`config.mk`:
```
export PLATFORM = ihp-sg13g2
export DESIGN_NAME = cam_frame_gen
export DESIGN_NICKNAME = d
export VERILOG_FILES = /design/src/rtl/cam_pkg.sv /design/src/rtl/cam_pixel_pattern.sv /design/src/rtl/cam_frame_gen.sv
export SDC_FILE = /design/constraint.sdc
export NUM_CORES = 1
export LEC_CHECK = 0
export BUFFER_PORTS_ARGS = -buffer_cell sg13g2_buf_1
export CORE_UTILIZATION = 44
export DETAILED_ROUTE_END_ITERATION = 6
export SYNTH_ARGS = -nofsm -noshare
export SYNTH_HDL_FRONTEND = slang
export SYNTH_SLANG_ARGS = --single-unit
```
`constraint.sdc`:
```
create_clock -name clk -period 2.17 [get_ports clk]
set_input_delay 0.3255 -clock clk [delete_from_list [all_inputs] [get_ports clk]]
set_output_delay 0.3255 -clock clk [all_outputs]
set_load 0.02 [all_outputs]
```
`src/rtl/cam_pkg.sv`:
```
// Shared definitions for the OV7670-style camera frame generator:
// geometry defaults, pattern select codes, colour-bar constants and FSM states.
package cam_pkg;

    // Frame geometry defaults (160x120 RGB444, two bytes per pixel)
    localparam int unsigned TAM_LINE_DEF       = 320;
    localparam int unsigned TAM_ROW_DEF        = 120;
    localparam int unsigned BLACK_TAM_LINE_DEF = 4;
    localparam int unsigned BLACK_TAM_ROW_DEF  = 4;
    localparam int unsigned PCLK_DIV_DEF       = 2;

    localparam int unsigned RGB_W    = 12;
    localparam int unsigned NUM_BARS = 8;

    // Pattern select codes
    localparam logic [1:0] PAT_SOLID = 2'd0;
    localparam logic [1:0] PAT_BARS  = 2'd1;
    localparam logic [1:0] PAT_RAMP  = 2'd2;
    localparam logic [1:0] PAT_CHECK = 2'd3;

    // Colour bars, left to right
    localparam logic [RGB_W-1:0] BAR_WHITE   = 12'hFFF;
    localparam logic [RGB_W-1:0] BAR_YELLOW  = 12'hFF0;
    localparam logic [RGB_W-1:0] BAR_CYAN    = 12'h0FF;
    localparam logic [RGB_W-1:0] BAR_GREEN   = 12'h0F0;
    localparam logic [RGB_W-1:0] BAR_MAGENTA = 12'hF0F;
    localparam logic [RGB_W-1:0] BAR_RED     = 12'hF00;
    localparam logic [RGB_W-1:0] BAR_BLUE    = 12'h00F;
    localparam logic [RGB_W-1:0] BAR_BLACK   = 12'h000;

    typedef enum logic {
        ST_IDLE = 1'b0,
        ST_RUN  = 1'b1
    } state_t;

    // Colour of bar number idx
    function automatic logic [RGB_W-1:0] bar_color(input logic [2:0] idx);
        logic [RGB_W-1:0] c;
        case (idx)
            3'd0:    c = BAR_WHITE;
            3'd1:    c = BAR_YELLOW;
            3'd2:    c = BAR_CYAN;
            3'd3:    c = BAR_GREEN;
            3'd4:    c = BAR_MAGENTA;
            3'd5:    c = BAR_RED;
            3'd6:    c = BAR_BLUE;
            default: c = BAR_BLACK;
        endcase
        return c;
    endfunction

endpackage

```
`src/rtl/cam_pixel_pattern.sv`:
```
// Combinational test-pattern generator: pixel coordinate -> RGB444 colour.
// Ports:
//   x, y     - pixel column / row inside the active window
//   pattern  - 0 solid, 1 colour bars, 2 index ramp, 3 checkerboard
//   color    - solid colour for pattern 0
//   rgb_c    - resulting {R,G,B} value
module cam_pixel_pattern
    import cam_pkg::*;
#(
    parameter int unsigned XW      = 8,
    parameter int unsigned YW      = 7,
    parameter int unsigned PX_LINE = 160
) (
    input  logic [XW-1:0]    x,
    input  logic [YW-1:0]    y,
    input  logic [1:0]       pattern,
    input  logic [RGB_W-1:0] color,
    output logic [RGB_W-1:0] rgb_c
);

    localparam int unsigned BAR_W = (PX_LINE >= NUM_BARS) ? PX_LINE / NUM_BARS : 1;

    logic [XW-1:0] bar_full;
    logic [2:0]    bar_idx;

    always_comb begin
        bar_full = x / XW'(BAR_W);
        // Columns past the last full bar stay in the last bar
        bar_idx  = (bar_full > XW'(NUM_BARS - 1)) ? 3'(NUM_BARS - 1) : 3'(bar_full);
        case (pattern)
            PAT_SOLID: rgb_c = color;
            PAT_BARS:  rgb_c = bar_color(bar_idx);
            // Linear pixel index, truncated to 12 bits (mod 4096)
            PAT_RAMP:  rgb_c = 12'(y) * 12'(PX_LINE) + 12'(x);
            default:   rgb_c = (x[3] ^ y[3]) ? 12'hFFF : 12'h000;
        endcase
    end

endmodule

```
`src/rtl/cam_frame_gen.sv`:
```
// OV7670-style camera transmitter used in place of the sensor for loopback.
// Emits pixel clock, vsync, href and RGB444 bytes (two per pixel) with
// blank lines at the start of each frame and blank slots at the end of each line.
// Ports:
//   clk, rst          - system clock, synchronous active-low reset
//   en                - frame generation enable (checked at frame boundaries)
//   pattern, color    - test pattern select and solid colour, latched per frame
//   CAM_pclk          - generated pixel clock
//   CAM_vsync         - frame sync, active high
//   CAM_href          - line valid, active high
//   CAM_px_data       - pixel byte
//   frame_start       - one-clk pulse when row 0 / slot 0 is issued
//   frame_done        - one-clk pulse when the last slot of the frame is issued
module cam_frame_gen
    import cam_pkg::*;
#(
    parameter int unsigned TAM_LINE       = TAM_LINE_DEF,
    parameter int unsigned TAM_ROW        = TAM_ROW_DEF,
    parameter int unsigned BLACK_TAM_LINE = BLACK_TAM_LINE_DEF,
    parameter int unsigned BLACK_TAM_ROW  = BLACK_TAM_ROW_DEF,
    parameter int unsigned PCLK_DIV       = PCLK_DIV_DEF
) (
    input  logic             clk,
    input  logic             rst,
    input  logic             en,
    input  logic [1:0]       pattern,
    input  logic [RGB_W-1:0] color,
    output logic             CAM_pclk,
    output logic             CAM_vsync,
    output logic             CAM_href,
    output logic [7:0]       CAM_px_data,
    output logic             frame_start,
    output logic             frame_done
);

    localparam int unsigned LINE_TOT = TAM_LINE + BLACK_TAM_LINE;
    localparam int unsigned ROW_TOT  = TAM_ROW + BLACK_TAM_ROW;
    localparam int unsigned LW       = (LINE_TOT > 1) ? $clog2(LINE_TOT) : 1;
    localparam int unsigned RW       = (ROW_TOT > 1) ? $clog2(ROW_TOT) : 1;
    localparam int unsigned DW       = (PCLK_DIV > 1) ? $clog2(PCLK_DIV) : 1;
    localparam int unsigned XW       = (LW > 4) ? LW - 1 : 4;
    localparam int unsigned YW       = (RW > 4) ? RW : 4;
    localparam int unsigned PX_LINE  = TAM_LINE / 2;
    localparam int unsigned VS_ROWS  = BLACK_TAM_ROW / 2;

    state_t           state_q, state_d;
    logic [DW-1:0]    div_q;
    logic [LW-1:0]    line_q, line_d;
    logic [RW-1:0]    row_q, row_d;
    logic [1:0]       pat_q, pat_sel;
    logic [RGB_W-1:0] color_q, color_sel, rgb_c;
    logic             div_wrap_c, fall_c, last_c, start_c, done_c;
    logic             run_d, vsync_d, href_d;
    logic [XW-1:0]    x;
    logic [YW-1:0]    y;
    logic [7:0]       byte_d;

    // State register
    always_ff @(posedge clk) begin
        if (!rst) begin
            state_q <= ST_IDLE;
        end else begin
            state_q <= state_d;
        end
    end

    // Next state and slot counters; everything moves only on a pclk falling event
    always_comb begin
        state_d    = state_q;
        line_d     = line_q;
        row_d      = row_q;
        start_c    = 1'b0;
        div_wrap_c = (div_q == DW'(PCLK_DIV - 1));
        fall_c     = CAM_pclk && div_wrap_c;
        last_c     = (line_q == LW'(LINE_TOT - 1)) && (row_q == RW'(ROW_TOT - 1));
        case (state_q)
            ST_IDLE: begin
                if (fall_c && en) begin
                    state_d = ST_RUN;
                    line_d  = '0;
                    row_d   = '0;
                    start_c = 1'b1;
                end
            end
            ST_RUN: begin
                if (fall_c) begin
                    if (last_c) begin
                        line_d = '0;
                        row_d  = '0;
                        if (en) begin
                            start_c = 1'b1;
                        end else begin
                            state_d = ST_IDLE;
                        end
                    end else if (line_q == LW'(LINE_TOT - 1)) begin
                        line_d = '0;
                        row_d  = row_q + RW'(1);
                    end else begin
                        line_d = line_q + LW'(1);
                    end
                end
            end
            default: state_d = ST_IDLE;
        endcase
    end

    // Output values for the slot about to be issued
    always_comb begin
        run_d     = (state_d == ST_RUN);
        vsync_d   = run_d && (row_d < RW'(VS_ROWS));
        href_d    = run_d && (row_d >= RW'(BLACK_TAM_ROW)) && (line_d < LW'(TAM_LINE));
        done_c    = fall_c && run_d && (line_d == LW'(LINE_TOT - 1))
                    && (row_d == RW'(ROW_TOT - 1));
        // A starting frame already uses the freshly sampled pattern/colour
        pat_sel   = start_c ? pattern : pat_q;
        color_sel = start_c ? color : color_q;
        x         = XW'(line_d >> 1);
        y         = YW'(row_d - RW'(BLACK_TAM_ROW));
        byte_d    = line_d[0] ? rgb_c[7:0] : {4'h0, rgb_c[11:8]};
    end

    cam_pixel_pattern #(
        .XW      (XW),
        .YW      (YW),
        .PX_LINE (PX_LINE)
    ) u_pattern (
        .x       (x),
        .y       (y),
        .pattern (pat_sel),
        .color   (color_sel),
        .rgb_c   (rgb_c)
    );

    // Pixel clock divider, counters and registered camera outputs
    always_ff @(posedge clk) begin
        if (!rst) begin
            div_q       <= '0;
            CAM_pclk    <= 1'b0;
            line_q      <= '0;
            row_q       <= '0;
            pat_q       <= PAT_SOLID;
            color_q     <= '0;
            CAM_vsync   <= 1'b0;
            CAM_href    <= 1'b0;
            CAM_px_data <= '0;
            frame_start <= 1'b0;
            frame_done  <= 1'b0;
        end else begin
            if (div_wrap_c) begin
                div_q    <= '0;
                CAM_pclk <= ~CAM_pclk;
            end else begin
                div_q <= div_q + DW'(1);
            end
            line_q      <= line_d;
            row_q       <= row_d;
            frame_start <= start_c;
            frame_done  <= done_c;
            if (start_c) begin
                pat_q   <= pattern;
                color_q <= color;
            end
            if (fall_c) begin
                CAM_vsync   <= vsync_d;
                CAM_href    <= href_d;
                CAM_px_data <= href_d ? byte_d : 8'h00;
            end
        end
    end

endmodule

```
---- Yosys cells after proc, flatten, opt, wreduce, memory -nomap -nowiden ----
Index checks and enable logic that the tools add are counted.
word-level totals
  flip-flop bits (word level) ............. 45
  latch bits .............................. 0
  bits in writable memories ............... 0
  bits in read-only memories .............. 0
  input port bits ......................... 17
  memories ................................ 0
cells by class
  add/subtract/negate cells ............... 5
  multipliers ............................. 1
  divide/modulo/power cells ............... 1
  $lt $le $gt $ge ......................... 4
  equal/unequal tests ..................... 12
  shift-type cells ........................ 0
  mux-type cells .......................... 26
  bitwise gates (word level) .............. 4
  reductions and logical operators ........ 12
operator list
  operator               count
  $pmux W12 S7           1
  $mux W9                4
  $pmux W12 S3           1
  $mux W7                4
  $mux W12               2
  $eq A9 B9 Y1 const B   2
  $pmux W9 S2            1
  $mux W8                2
  $eq A7 B7 Y1 const B   2
  $pmux W7 S2            1
  $add A12 B8 Y12        1
  $add A9 B1 Y9 const B  1
  $eq A3 B3 Y1 const B   3
  $logic_and A1 B1 Y1    9
  $lt A9 B9 Y1 const B   1
  $div A8 B5 Y8 const B  1
  $gt A8 B3 Y1 const B   1
  $add A7 B1 Y7 const B  1
  $ge A7 B3 Y1 const B   1
  $lt A7 B2 Y1 const B   1
  $mul A7 B3 Y7 const B  1
  $sub A7 B3 Y7 const B  1
  $eq A3 B2 Y1 const B   2
  $mux W1                6
  12 further kinds       15

---- Logic depth before layout (Yosys ltp) ----
Gate-level depths: netlist of run 1.
  depth after elaboration ................. 13
  gate-level depth with buffers ........... 14

---- Cells and area by module ----
A second synthesis of run 1 with hierarchy kept.
second synthesis, totals
  cells, all modules ...................... 417
  area, all modules ....................... 5936.5 um^2
by module, submodules not included
  module             times used  cells an instance  area an instance (um^2)  sequential area each (um^2)
  cam_frame_gen      1           282                4579.3                   2204.5
  cam_pixel_pattern  1           135                1357.2                   0.0

---- Least setup slack after synthesis of run 1 ----
No wires, ideal clock.
  path type ............................... flip-flop to flip-flop
  from .................................... register CAM_pclk
  to ...................................... register CAM_px_data[3]
  library setup time ...................... 130 ps
  arrival ................................. 1840 ps
  setup slack ............................. 200 ps
  cell stages (with the launch flop) ...... 12
  path buffers ............................ 1
  clock period less this slack ............ 1970 ps
  cells stage by stage .................... dfrbpq_1 > and4_2 > buf_8 > nand4_1 > xnor2_1 > nand3b_1 > and4_1 > or3_1 > o21ai_1 > nand3_1 > o21ai_1 > a22oi_1
on the way
  word-level cells in the longest chain between the ends .. 12
  elaborated cells between the ends (all ways) .. 41
  classes of those cells .................. add/sub: 2; mul: 1; div: 1; order compare: 3; eq/ne: 8; mux: 19; bitwise: 1; reduce/logical: 6
RTL lines
  item                                  RTL line                 text
  start, declared                       cam_frame_gen.sv:28      output logic CAM_pclk,
  start signal, assigned                cam_frame_gen.sv:151     CAM_pclk <= ~CAM_pclk;
  $logic_and A1 B1 Y1 *                 cam_frame_gen.sv:74      fall_c = CAM_pclk && div_wrap_c;
  $logic_and A1 B1 Y1                   cam_frame_gen.sv:78      if (fall_c && en) begin
  $mux W9                               cam_frame_gen.sv:78
  $pmux W9 S2                           cam_frame_gen.sv:76      case (state_q)
  $div A8 B5 Y8                         cam_pixel_pattern.sv:27  bar_full = x / XW'(BAR_W);
  $gt A8 B3 Y1                          cam_pixel_pattern.sv:29  bar_idx = (bar_full > XW'(NUM_BARS - 1)) ? 3'(NUM_BARS - 1) : 3'(bar_full);
  $mux W3                               cam_pixel_pattern.sv:29
  $eq A3 B3 Y1 (tied with other cells)  cam_pkg.sv:39            case (idx)
  $pmux W12 S7                          cam_pkg.sv:39
  $pmux W12 S3                          cam_pixel_pattern.sv:30  case (pattern)
  $mux W8                               cam_frame_gen.sv:119     byte_d = line_d[0] ? rgb_c[7:0] : {4'h0, rgb_c[11:8]};
  $mux W8                               cam_frame_gen.sv:166     CAM_px_data <= href_d ? byte_d : 8'h00;
  end signal, assigned                  cam_frame_gen.sv:166
  end, declared                         cam_frame_gen.sv:31      output logic [7:0] CAM_px_data,
Mark *: on every way between the ends. The rest lies on a longest branch, timed or not.
A chain may end at the register's enable or synchronous reset.

---- Final worst setup path of run 1 ----
  from .................................... register line_q[0]
  to ...................................... register CAM_px_data[3]
on the way
  word-level cells in the longest chain between the ends .. 13
  elaborated cells between the ends (all ways) .. 46
  classes of those cells .................. add/sub: 3; mul: 1; div: 1; order compare: 3; eq/ne: 9; mux: 23; bitwise: 1; reduce/logical: 5
RTL lines
  item                                            RTL line                                                       text
  start, declared                                 cam_frame_gen.sv:48                                            logic [LW-1:0] line_q, line_d;
  start signal, assigned                          cam_frame_gen.sv:155                                           line_q <= line_d;
  $add A9 B1 Y9 or $eq A9 B9 Y1 (tied branches)   cam_frame_gen.sv:99, cam_frame_gen.sv:75, cam_frame_gen.sv:95
  $mux W9 or $logic_and A1 B1 Y1 (tied branches)  cam_frame_gen.sv:95, cam_frame_gen.sv:75
  $mux W9                                         cam_frame_gen.sv:87                                            if (last_c) begin
  $mux W9                                         cam_frame_gen.sv:86                                            if (fall_c) begin
  $pmux W9 S2                                     cam_frame_gen.sv:76
  $div A8 B5 Y8                                   cam_pixel_pattern.sv:27
  $gt A8 B3 Y1                                    cam_pixel_pattern.sv:29
  $mux W3                                         cam_pixel_pattern.sv:29
  $eq A3 B3 Y1 (tied with other cells)            cam_pkg.sv:39
  $pmux W12 S7                                    cam_pkg.sv:39
  $pmux W12 S3                                    cam_pixel_pattern.sv:30
  $mux W8                                         cam_frame_gen.sv:119
  $mux W8 *                                       cam_frame_gen.sv:166
Marked as above.

==> results_dict.tcl, run 1 <==
set metrics [dict create \
    timing.final.crit_share_pct 96.07 \
    htree_levels 3 \
    die_x_um 157.1 \
    fin_setup_tns_ns 0 \
    routed_via_density 6.146 \
    period_minus_slack_ns 2.085 \
    cts_root_buf "buf_4" \
    hold_path_class "reg2reg" \
    num_io_pins 30 \
    wl_per_cell_um 24.08 \
    grt_max_degree 9 \
    wl_metal2_um 7352 \
    synth_common_cells "dfrbpq_1 (45), o21ai_1 (45), nand2_1 (44), nor2_1 (44), and2_1 (30)" \
    overflow 0 \
    synth_top_area_share_pct 33.61 \
    grt_pass1_vias 3567 \
    yosysSeqAreaShare_pct 33.61 \
    setup_viol_count_final 0 \
    antenna_left 0 \
    power.leakage_uw 0.4466 \
    rsz0062_at_grt "yes" \
    yosys_warnings 1 \
    status "complete, no violations" \
    ys.flop_type "dfrbpq_1" \
    ys_types 36 \
    cap_violations 0 \
    critPathKind "reg2reg" \
    fmax_mhz 479.7 \
    drv_fanout 0 \
    cp_num_buf_inv 3 \
    core_area_um2 14230 \
    synth_area_leaders "dfrbpq_1 (34%), o21ai_1 (6.2%), mux2_1 (5.5%)" \
    syn_to_final_growth_pct 15.30 \
    worst_hold_slack_ns 0.2840 \
    grt_pass1_wl_um 22540 \
    grt.total_usage_pct 7.981 \
    nNetsFinal 618 \
    die-area_um2 24680 \
    synth_area_um2 6559 \
    timing.critical_path.from_type "flop" \
    finalHoldViolCount 0 \
    crit_chain "nand4_1 -> buf_2 -> buf_1 -> nor2_1 -> a21oi_1 -> buf_1 -> nand3b_1 -> and4_1 -> or3_1 -> o21ai_1 -> nand3_1 -> o21ai_1 -> a22oi_1" \
    ir_worst_vdd_uv 3936 \
    syn_inst 476 \
    critPathTopFamily "simple AND/OR/NAND/NOR gates" \
    syn_avg_cell_area_um2 13.78 \
    p_per_area_nw_per_um2 209.1 \
    cts_tree "done" \
    io_buffers 29 \
    cts_buffers 9 \
    nFillCells 836 \
    clkTransAtPathRegs_ns 0.05 \
    hold_buffers 0 \
    worstPathMaxFanout 8 \
    first_iter_violations 332 \
    routed_wl_um 14500 \
    arrival_ns 2.18 \
    vias 3700 \
    p_total_uw 1582 \
    clockBufferDepth 2 \
    ys_ff_latch 45 \
    crit_required_ns 2.27 \
    worstMarginPinSlew_ns 0.3382 \
    slew_headroom_pct 86.51 \
    antenna_found_initial 0 \
    fin_worst_skew_ns 0.01065 \
    layout-drive-gt1-share_pct 9.136 \
    dr_wl_metal4_um 628 \
    insertion_delay_ns 0.24 \
    slowest_stage "a21oi_1" \
    start_util_pct 46.09 \
    drv_slew 0 \
    placementRows 31 \
    dp.cells 572 \
    place_hpwl_um 11460 \
    gp_congestion 0.5189 \
    cp_slowest_stage_delay_ns 0.24 \
    clock-sinks 45 \
    synth_top_area_cell "dfrbpq_1" \
    dr.pass1.iters 5 \
    final_cells 602 \
    wl_metal3_um 6490 \
    drc 0 \
    n_antenna_cell 0 \
    fp.dieH_um 157.1 \
    tap_cells 0 \
    end_kind "flop" \
]
[repair_timing]
| action | 4_1_cts | 5_1_grt |
|---|---|---|
| pin swaps | 1 | 27 |
| setup buffers | 1 | 17 |
| endpoints found under the setup margin | 8 | 8 |
| endpoints found under the hold margin | 0 | 0 |
| gates resized for setup | 3 | 29 |
[per-layer routing]
layer,track usage (%),up-vias,part of all wire [%]
Metal4,0.2956,2,4.3
Metal5,0,-,0.17
Metal1,-,1902,-
Metal2,19.70,1681,51
Metal3,12.69,115,45
[logic make-up after synthesis]
group           synth area share, %
simple gates                  30.71
compound gates                17.48
buf+inv                       7.773
flops                         33.61
mux                           6.114
xor+xnor                      4.205
other cells                  0.1107
[tightest hold or removal path: stages, from the launching register on]
cell      delay, ns
dfrbpq_1       0.18
nand2_1        0.03
o21ai_1        0.04
[cell type report]
| cell class | count | area, um^2 | share of cell area (%) |
|---|---|---|---|
| Tie cell | 45 | 326.6 | 4.319 |
| Sequential cell | 45 | 2215 | 29.29 |
| Inverter | 16 | 87.09 | 1.152 |
| Clock inverter | 3 | 16.33 | 0.2159 |
| Clock buffer | 9 | 130.6 | 1.727 |
| Timing Repair Buffer | 114 | 878.2 | 11.61 |
| Multi-Input combinational cell | 370 | 3908 | 51.68 |
[report_power, final]
group | switching, uW | internal (uW) | total (uW)
registers | 3.48 | 1130 | 1130
logic | 58.4 | 31.5 | 89.9
clock network | 202 | 157 | 359
[cells in the final DEF, fill, tap and decap left out, types with 7 or more instances in the layout]
master	instances
buf_2	12
o21ai_1	45
nor3_1	12
nor2b_1	7
nand2b_1	9
nor2_1	43
mux2_1	20
and2_1	29
a221oi_1	15
a21o_1	15
dfrbpq_1	39
nand2_1	39
tiehi	45
inv_1	19
a22oi_1	7
buf_4	13
xnor2_1	17
nand4_1	11
buf_1	98
a21oi_1	25
and4_1	7
nand3_1	20
[path summary, 6_finish.rpt]
path | startpoint | to | slack, ns | depth (start not counted)
worst max-delay path | line_q[0]$_SDFF_PN0_ | CAM_px_data[3]$_SDFFE_PN0P_ | 0.09 | 13
worst min-delay path | CAM_px_data[5]$_SDFFE_PN0P_ | CAM_px_data[5]$_SDFFE_PN0P_ | 0.28 | 2
worst max register to register | line_q[0]$_SDFF_PN0_ | CAM_px_data[3]$_SDFFE_PN0P_ | 0.09 | 13
worst min register to register | CAM_px_data[5]$_SDFFE_PN0P_ | CAM_px_data[5]$_SDFFE_PN0P_ | 0.28 | 2
[registers in the layout (all words and copies together), names as in the netlist, 2 cells and up]
name,flops
color_q,12
line_q,9
CAM_px_data,8
row_q,7
pat_q,2
[through the flow]
step                      util [%]  cell area, um^2  setup slack [ns]
final                        53.14             7562           0.08532
after global placement       50.33             7161           0.02606
after global routing         53.14             7562          -0.06076
after floorplan                  -             6878            0.2001
after detailed placement     50.33             7161          -0.07830
after CTS                    51.45             7321           0.01181
(Power assumes the default switching activity.)
==> run 2: changes to the inputs <==
--- a/config.mk
+++ b/config.mk
@@ -6,6 +6,7 @@
 export NUM_CORES = 1
 export LEC_CHECK = 0
 export BUFFER_PORTS_ARGS = -buffer_cell sg13g2_buf_1
+export CORE_ASPECT_RATIO = 1.4
 export CORE_UTILIZATION = 44
 export DETAILED_ROUTE_END_ITERATION = 6
 export SYNTH_ARGS = -nofsm -noshare
==> run 2 against run 1 <==
  * Global-route usage rose by 0.30 points
  * Core utilization up 0.91 points
  * Hold slack worse by 0.0014 ns
  * Sequential power is essentially flat
  * Die area increased by 0.49%
  * Maximum frequency fell by 0.98%
  * First-iteration DRC count fell by 13%
  * Cell area rose by 2.7%
  * Power rose by 11%
  * Final cell count rose by 3.0%
  * Largest cell class unchanged
==> results_dict.tcl, run 2 (synthesis gave the netlist of run 1 again) <==
set metrics [dict create \
    status "complete, no violations" \
    routed_via_density 6.203 \
    hold_path_class "reg2reg" \
    clock-sinks 45 \
    worstPathMaxFanout 7 \
    p_sw_uw 276.2 \
    largest_reg_flops 12 \
    finalHoldViolCount 0 \
    tap_cells 0 \
    power.leakage_uw 0.4333 \
    grt.total_usage_pct 8.282 \
    core_area_um2 14370 \
    slew_headroom_pct 88.49 \
    largest_register "color_q" \
    hold_start "CAM_vsync$_SDFFE_PN0P_" \
    power_frac_clock_pct 30.0 \
    worst_hold_slack_ns 0.2826 \
    insertion_delay_ns 0.18 \
    cts_buffers 9 \
    worstHoldPathCells 2 \
    io_buffers 29 \
    drv_fanout 0 \
    htree_levels 3 \
    clockBufferDepth 2 \
    r2r_start "div_q$_SDFF_PP0_" \
    rsz0062_at_grt "yes" \
    overflow 0 \
    seq_power_share_pct 65.1 \
    p_per_area_nw_per_um2 225.5 \
    p_int_uw 1475 \
    antenna_left 0 \
    grt_pass1_vias 3648 \
    n_antenna_cell 0 \
    vias 3846 \
    drc 0 \
    worstReg2RegEnd "CAM_px_data[1]$_SDFFE_PN0P_" \
    placementRows 37 \
    drv_slew 0 \
    clkTransAtPathRegs_ns 0.03 \
    die_x_um 138.2 \
    nFillCells 893 \
    antenna_found_initial 0 \
    cts_root_buf "buf_8" \
    syn_to_final_growth_pct 18.40 \
    layout-drive-gt1-share_pct 8.226 \
    first_iter_violations 289 \
    routed_wl_um 14820 \
    place_hpwl_um 11680 \
    period_minus_slack_ns 2.105 \
    final_common_cell "buf_1" \
    comb_power_share_pct 4.9 \
    holdPathEnd "CAM_vsync$_SDFFE_PN0P_" \
    rrSetupSlack_ns 0.06 \
    fmax_mhz 475.0 \
    timing.final.crit_share_pct 97.02 \
    start_util_pct 45.66 \
    arrival_ns 2.15 \
    fp.dieH_um 179.5 \
    dr.pass1.iters 4 \
    reg.largest.list "color_q x12, line_q x9, CAM_px_data x8" \
    grt_max_degree 9 \
    end_kind "flop" \
    fin_worst_skew_ns 0.003993 \
    num_io_pins 30 \
    grt_pass1_wl_um 23110 \
    ir_worst_vdd_uv 1928 \
    wl_per_cell_um 23.90 \
    crit_required_ns 2.21 \
    nNetsFinal 636 \
    fin_setup_tns_ns 0 \
    layout_common_cells "buf_1 (115), tiehi (45), o21ai_1 (45)" \
    swShare_pct 15.77 \
    critPathKind "reg2reg" \
    worstMarginPinSlew_ns 0.2887 \
    hold_buffers 0 \
    reg2regPathDepth 13 \
    cap_violations 0 \
    setup_viol_count_final 0 \
    timing.critical_path.from_type "flop" \
    gp_congestion 0.4842 \
    die-area_um2 24800 \
    cts_tree "done" \
]
## run 2: cell count changes in the layout (fill, tap and decap cells not counted), moves of 4 or more
cell and delta:
nand2_1 +4, buf_8 +10, nand2_2 -4, buf_4 -10, buf_1 +17
## run 2: cell type report
type | count | area [um^2] | share of cell area, %
multi-input cells | 370 | 3888 | 50.07
repair buffers | 132 | 1020 | 13.13
clock buffers | 9 | 212.3 | 2.734
inverters | 16 | 87.09 | 1.121
tie cells | 45 | 326.6 | 4.206
flip-flops and latches | 45 | 2215 | 28.53
clock inverters | 3 | 16.33 | 0.2103
## run 2: worst max-delay path by stage
stage | from | to | slack [ns]
after CTS | div_q$_SDFF_PP0_ | CAM_px_data[3]$_SDFFE_PN0P_ | 0.01
after floorplan | CAM_pclk$_SDFFE_PN0P_ | CAM_px_data[3]$_SDFFE_PN0P_ | 0.20
after global routing | div_q$_SDFF_PP0_ | CAM_px_data[1]$_SDFFE_PN0P_ | -0.11
after global placement | div_q$_SDFF_PP0_ | CAM_px_data[2]$_SDFFE_PN0P_ | 0.04
after detailed placement | div_q$_SDFF_PP0_ | CAM_px_data[2]$_SDFFE_PN0P_ | 0.02
final | div_q$_SDFF_PP0_ | CAM_px_data[1]$_SDFFE_PN0P_ | 0.06
## run 2: timing repair
| action | in CTS | in global routing |
|---|---|---|
| setup endpoints to repair | 1 | 9 |
| pin swaps | 1 | 23 |
| setup buffers | 1 | 28 |
| gates resized for setup | 0 | 21 |
## run 2: worst max-delay path: stages, from the launching register on
cell and delay, ns:
dfrbpq_2 0.22, nand4_1 0.12, buf_2 0.12, nor4_2 0.19
xnor2_1 0.23, buf_1 0.12, nand4_1 0.14, a221oi_1 0.20
or3_1 0.14, o21ai_1 0.12, buf_1 0.11, a21oi_2 0.07
nand3_1 0.09, o21ai_1 0.10
## run 2: layer usage
metal | vias up | global-route usage [%] | routed length (um)
Metal2 | 1715 | 24.51 | 8046
Metal1 | 1946 | - | -
Metal5 | - | 0 | 35
Metal4 | 3 | 0.3684 | 1416
Metal3 | 182 | 10.41 | 5318
## run 2: power groups by stage
stage	clock, uW	combinational, uW	sequential (uW)
final	526	85.5	1140
after global routing	572	97.0	1140
after CTS	545	82.9	1140
after detailed placement	0	82.4	1150
after global placement	0	82.3	1150
after floorplan	0	59.6	1150
## run 2: metrics by stage
stage / setup WS (ns) / utilization [%] / power [uW] / instances / cell area, um^2
after floorplan: 0.2001 / - / 1208 / 520 / 6878
after global placement: 0.03629 / 50.25 / 1231 / 579 / 7220
after detailed placement: 0.02458 / 50.25 / 1232 / 579 / 7220
after CTS: 0.01079 / 51.94 / 1767 / 592 / 7463
after global routing: -0.1071 / 54.05 / 1809 / 620 / 7766
final: 0.06477 / 54.05 / 1751 / 620 / 7766
==> run 3: changes to the inputs <==
--- a/config.mk
+++ b/config.mk
@@ -11,4 +11,5 @@
 export DETAILED_ROUTE_END_ITERATION = 6
 export SYNTH_ARGS = -nofsm -noshare
 export SYNTH_HDL_FRONTEND = slang
+export SYNTH_HIERARCHICAL = 1
 export SYNTH_SLANG_ARGS = --single-unit
==> run 3 against run 2 <==
  * The flow now finishes with violations (setup timing)
  * Critical path type unchanged
  * First-iteration DRC count increased by 4.8%
  * Register-to-register slack got worse by 0.20 ns
  * Clock power fell by 29%
  * Sequential cell count did not move
  * Area after synthesis down 9.5%
  * Sequential power about the same
  * Sequential share of layout area up 1.2 points
==> results_dict.tcl, run 3 <==
set metrics [dict create \
    fin_ws_ns -0.1329 \
    crit_required_ns 2.28 \
    dp_slack_ns -0.1463 \
    hold_start "CAM_px_data[0]$_SDFFE_PN0P_" \
    wl_metal2_um 7156 \
    reg.largest.list "color_q x12, line_q x9, CAM_px_data x8" \
    cts_tree "done" \
    fp.dieH_um 172.4 \
    grt.total_usage_pct 8.162 \
    worst_path_most_repeated_cell "o21ai_1" \
    hold_buffers 0 \
    fin_worst_skew_ns 0.01027 \
    timing.critical_path.from_type "flop" \
    synth_top_area_share_pct 37.13 \
    final_common_cell "buf_1" \
    vias 3531 \
    slowest_stage "dfrbpq_1" \
    ir_worst_vdd_uv 2322 \
    io_buffers 29 \
    routed_via_density 5.865 \
    drv_slew 0 \
    cp_slowest_stage_delay_ns 0.19 \
    cap_violations 0 \
    synth_common_cells "o21ai_1 (58), dfrbpq_1 (45), and2_1 (35)" \
    start_util_pct 46.05 \
    crit_chain "nor2b_2 -> and4_1 -> nand4_1 -> o21ai_1 -> o21ai_1 -> a22oi_1 -> xnor2_1 -> buf_8 -> a21oi_2 -> o21ai_1 -> xnor2_1 -> nand4_1 -> xnor2_1 -> xnor2_1 -> o21ai_1 -> a21oi_1 -> o21ai_1" \
    synth_comb_area_leader "simple AND/OR/NAND/NOR gates" \
    dr.pass1.iters 6 \
    ys_ff_latch 45 \
    slew_headroom_pct 87.89 \
    cts_buffers 9 \
    ys.flop_type "dfrbpq_1" \
    rsz0062_at_grt "yes" \
    tap_cells 0 \
    synth_area_um2 5937 \
    dr_wl_metal4_um 1269 \
    synth_top_area_cell "dfrbpq_1" \
    synth_mux_area_share_pct 5.807 \
    die-area_um2 22960 \
    yosysSeqAreaShare_pct 37.13 \
    clock-sinks 45 \
    ys_types 34 \
    layout-drive-gt1-share_pct 9.136 \
    period_minus_slack_ns 2.303 \
    clkTransAtPathRegs_ns 0.05 \
    htree_levels 3 \
    wl_per_cell_um 21.41 \
    p_per_area_nw_per_um2 216.7 \
    place_hpwl_um 10340 \
    yosys_warnings 4 \
    syn_to_final_growth_pct 24.97 \
    arrival_ns 2.42 \
    cts_root_buf "buf_4" \
    antenna_found_initial 0 \
    end_kind "flop" \
    power.leakage_uw 0.3681 \
    largest_reg_flops 12 \
    setup_viol_count_final 4 \
    placementRows 35 \
    grt_max_degree 9 \
    worstPathMaxFanout 7 \
    gp_congestion 0.4839 \
    cp-startpoint "line_q[8]$_SDFF_PN0_" \
    overflow 0 \
    fmax_mhz 434.2 \
    first_iter_violations 303 \
    drv_fanout 0 \
    worst_hold_slack_ns 0.2855 \
    fin_util_pct 57.55 \
    clockBufferDepth 2 \
    routed_wl_um 12890 \
    violations "setup timing" \
    antenna_left 0 \
    synth-simple-area-share_pct 28.64 \
    n_antenna_cell 0 \
    syn_avg_cell_area_um2 14.24 \
    p_total_uw 1608 \
    yosysMostFrequentCell "o21ai_1" \
    status "finished with violations" \
    layout_common_cells "buf_1 (132), o21ai_1 (58), tiehi (45)" \
    synth_compound_area_share_pct 16.87 \
    insertion_delay_ns 0.24 \
    timing.final.crit_share_pct 106.1 \
    num_io_pins 30 \
    core_area_um2 12890 \
    grt_pass1_vias 3313 \
    die_x_um 133.2 \
    worstMarginPinSlew_ns 0.3035 \
    grt_pass1_wl_um 20950 \
    wl_metal3_um 4460 \
    synth-xor-area-share_pct 5.379 \
    critPathKind "reg2reg" \
    largest_register "color_q" \
    drc 0 \
    fin_setup_tns_ns -0.3687 \
    r2r_start "line_q[8]$_SDFF_PN0_" \
    synth_area_leaders "dfrbpq_1 (37%), o21ai_1 (8.9%), mux2_1 (5.8%)" \
    syn_inst 417 \
    finalHoldViolCount 0 \
    hold_path_class "reg2reg" \
    nNetsFinal 614 \
]
-- run 3: cell count changes after synthesis, moves of 11 or more --
cell,before,now
nor2_1,44,18
nor2b_1,7,23
o21ai_1,45,58
a21o_1,15,4
nand2_1,44,33
buf_2,17,6
-- run 3: metrics by stage --
| step | instance area, um^2 | instances |
|---|---|---|
| 6_report | 7419 | 602 |
| 5_1_grt | 7419 | 602 |
| 4_1_cts | 7348 | 599 |
| 3_5_place_dp | 7076 | 577 |
| 3_3_place_gp | 7076 | 577 |
| 2_1_floorplan | 6281 | 461 |
-- run 3: final cells by class --
class / count / area, um^2
flip-flops and latches: 45 / 2208
clock buffers: 13 / 159.7
inverters: 15 / 87.09
fillers: 750 / 5472
tie cells: 45 / 326.6
multi-input cells: 328 / 3435
clock inverters: 3 / 16.33
repair buffers: 153 / 1187
-- run 3: logic make-up (layout without fill, tap and decap cells) --
kind of cell              after synthesis  count (layout)
DFF                                    45              45
other                                   1              45
AOI/OAI and AO/OA                     104             104
and+or+nand+nor                       183             183
buffers and inverters                  43             184
muxes                                  19              19
xor gates and xnor gates               22              22
-- run 3: worst paths after layout --
path	to	slack, ns	depth (start not counted)
max	CAM_px_data[3]$_SDFFE_PN0P_	-0.13	17
min reg2reg	CAM_px_data[0]$_SDFFE_PN0P_	0.29	2
max reg2reg	CAM_px_data[3]$_SDFFE_PN0P_	-0.13	17
min	CAM_px_data[0]$_SDFFE_PN0P_	0.29	2
-- run 3: report_power, final --
part	internal, uW	total (uW)	switching [uW]
Sequential	1130	1130	2.59
Clock	177	376	198
Combinational	40.3	99.2	58.8
Total	1350	1610	260
-- run 3: layer usage --
layer | part of all wire [%] | track usage, % | up-vias
Metal5 | 0 | 0 | -
Metal4 | 9.8 | 0.6441 | 0
Metal3 | 35 | 9.857 | 175
Metal2 | 56 | 24.16 | 1540
Metal1 | - | - | 1816
-- run 3: repair_timing --
| action | 4_1_cts | 5_1_grt |
|---|---|---|
| resized for setup | 14 | 14 |
| pin swaps | 10 | 17 |
| endpoints found under the setup margin | 4 | 8 |
| setup buffers | 6 | 4 |
-- run 3: worst max-delay path: cells and delay by family (launching register included) --
kind / cells / cell delay, ns
compound gates: 8 / 0.76
simple gates: 4 / 0.57
xor+xnor: 4 / 0.55
flops: 1 / 0.19
buf+inv: 1 / 0.13
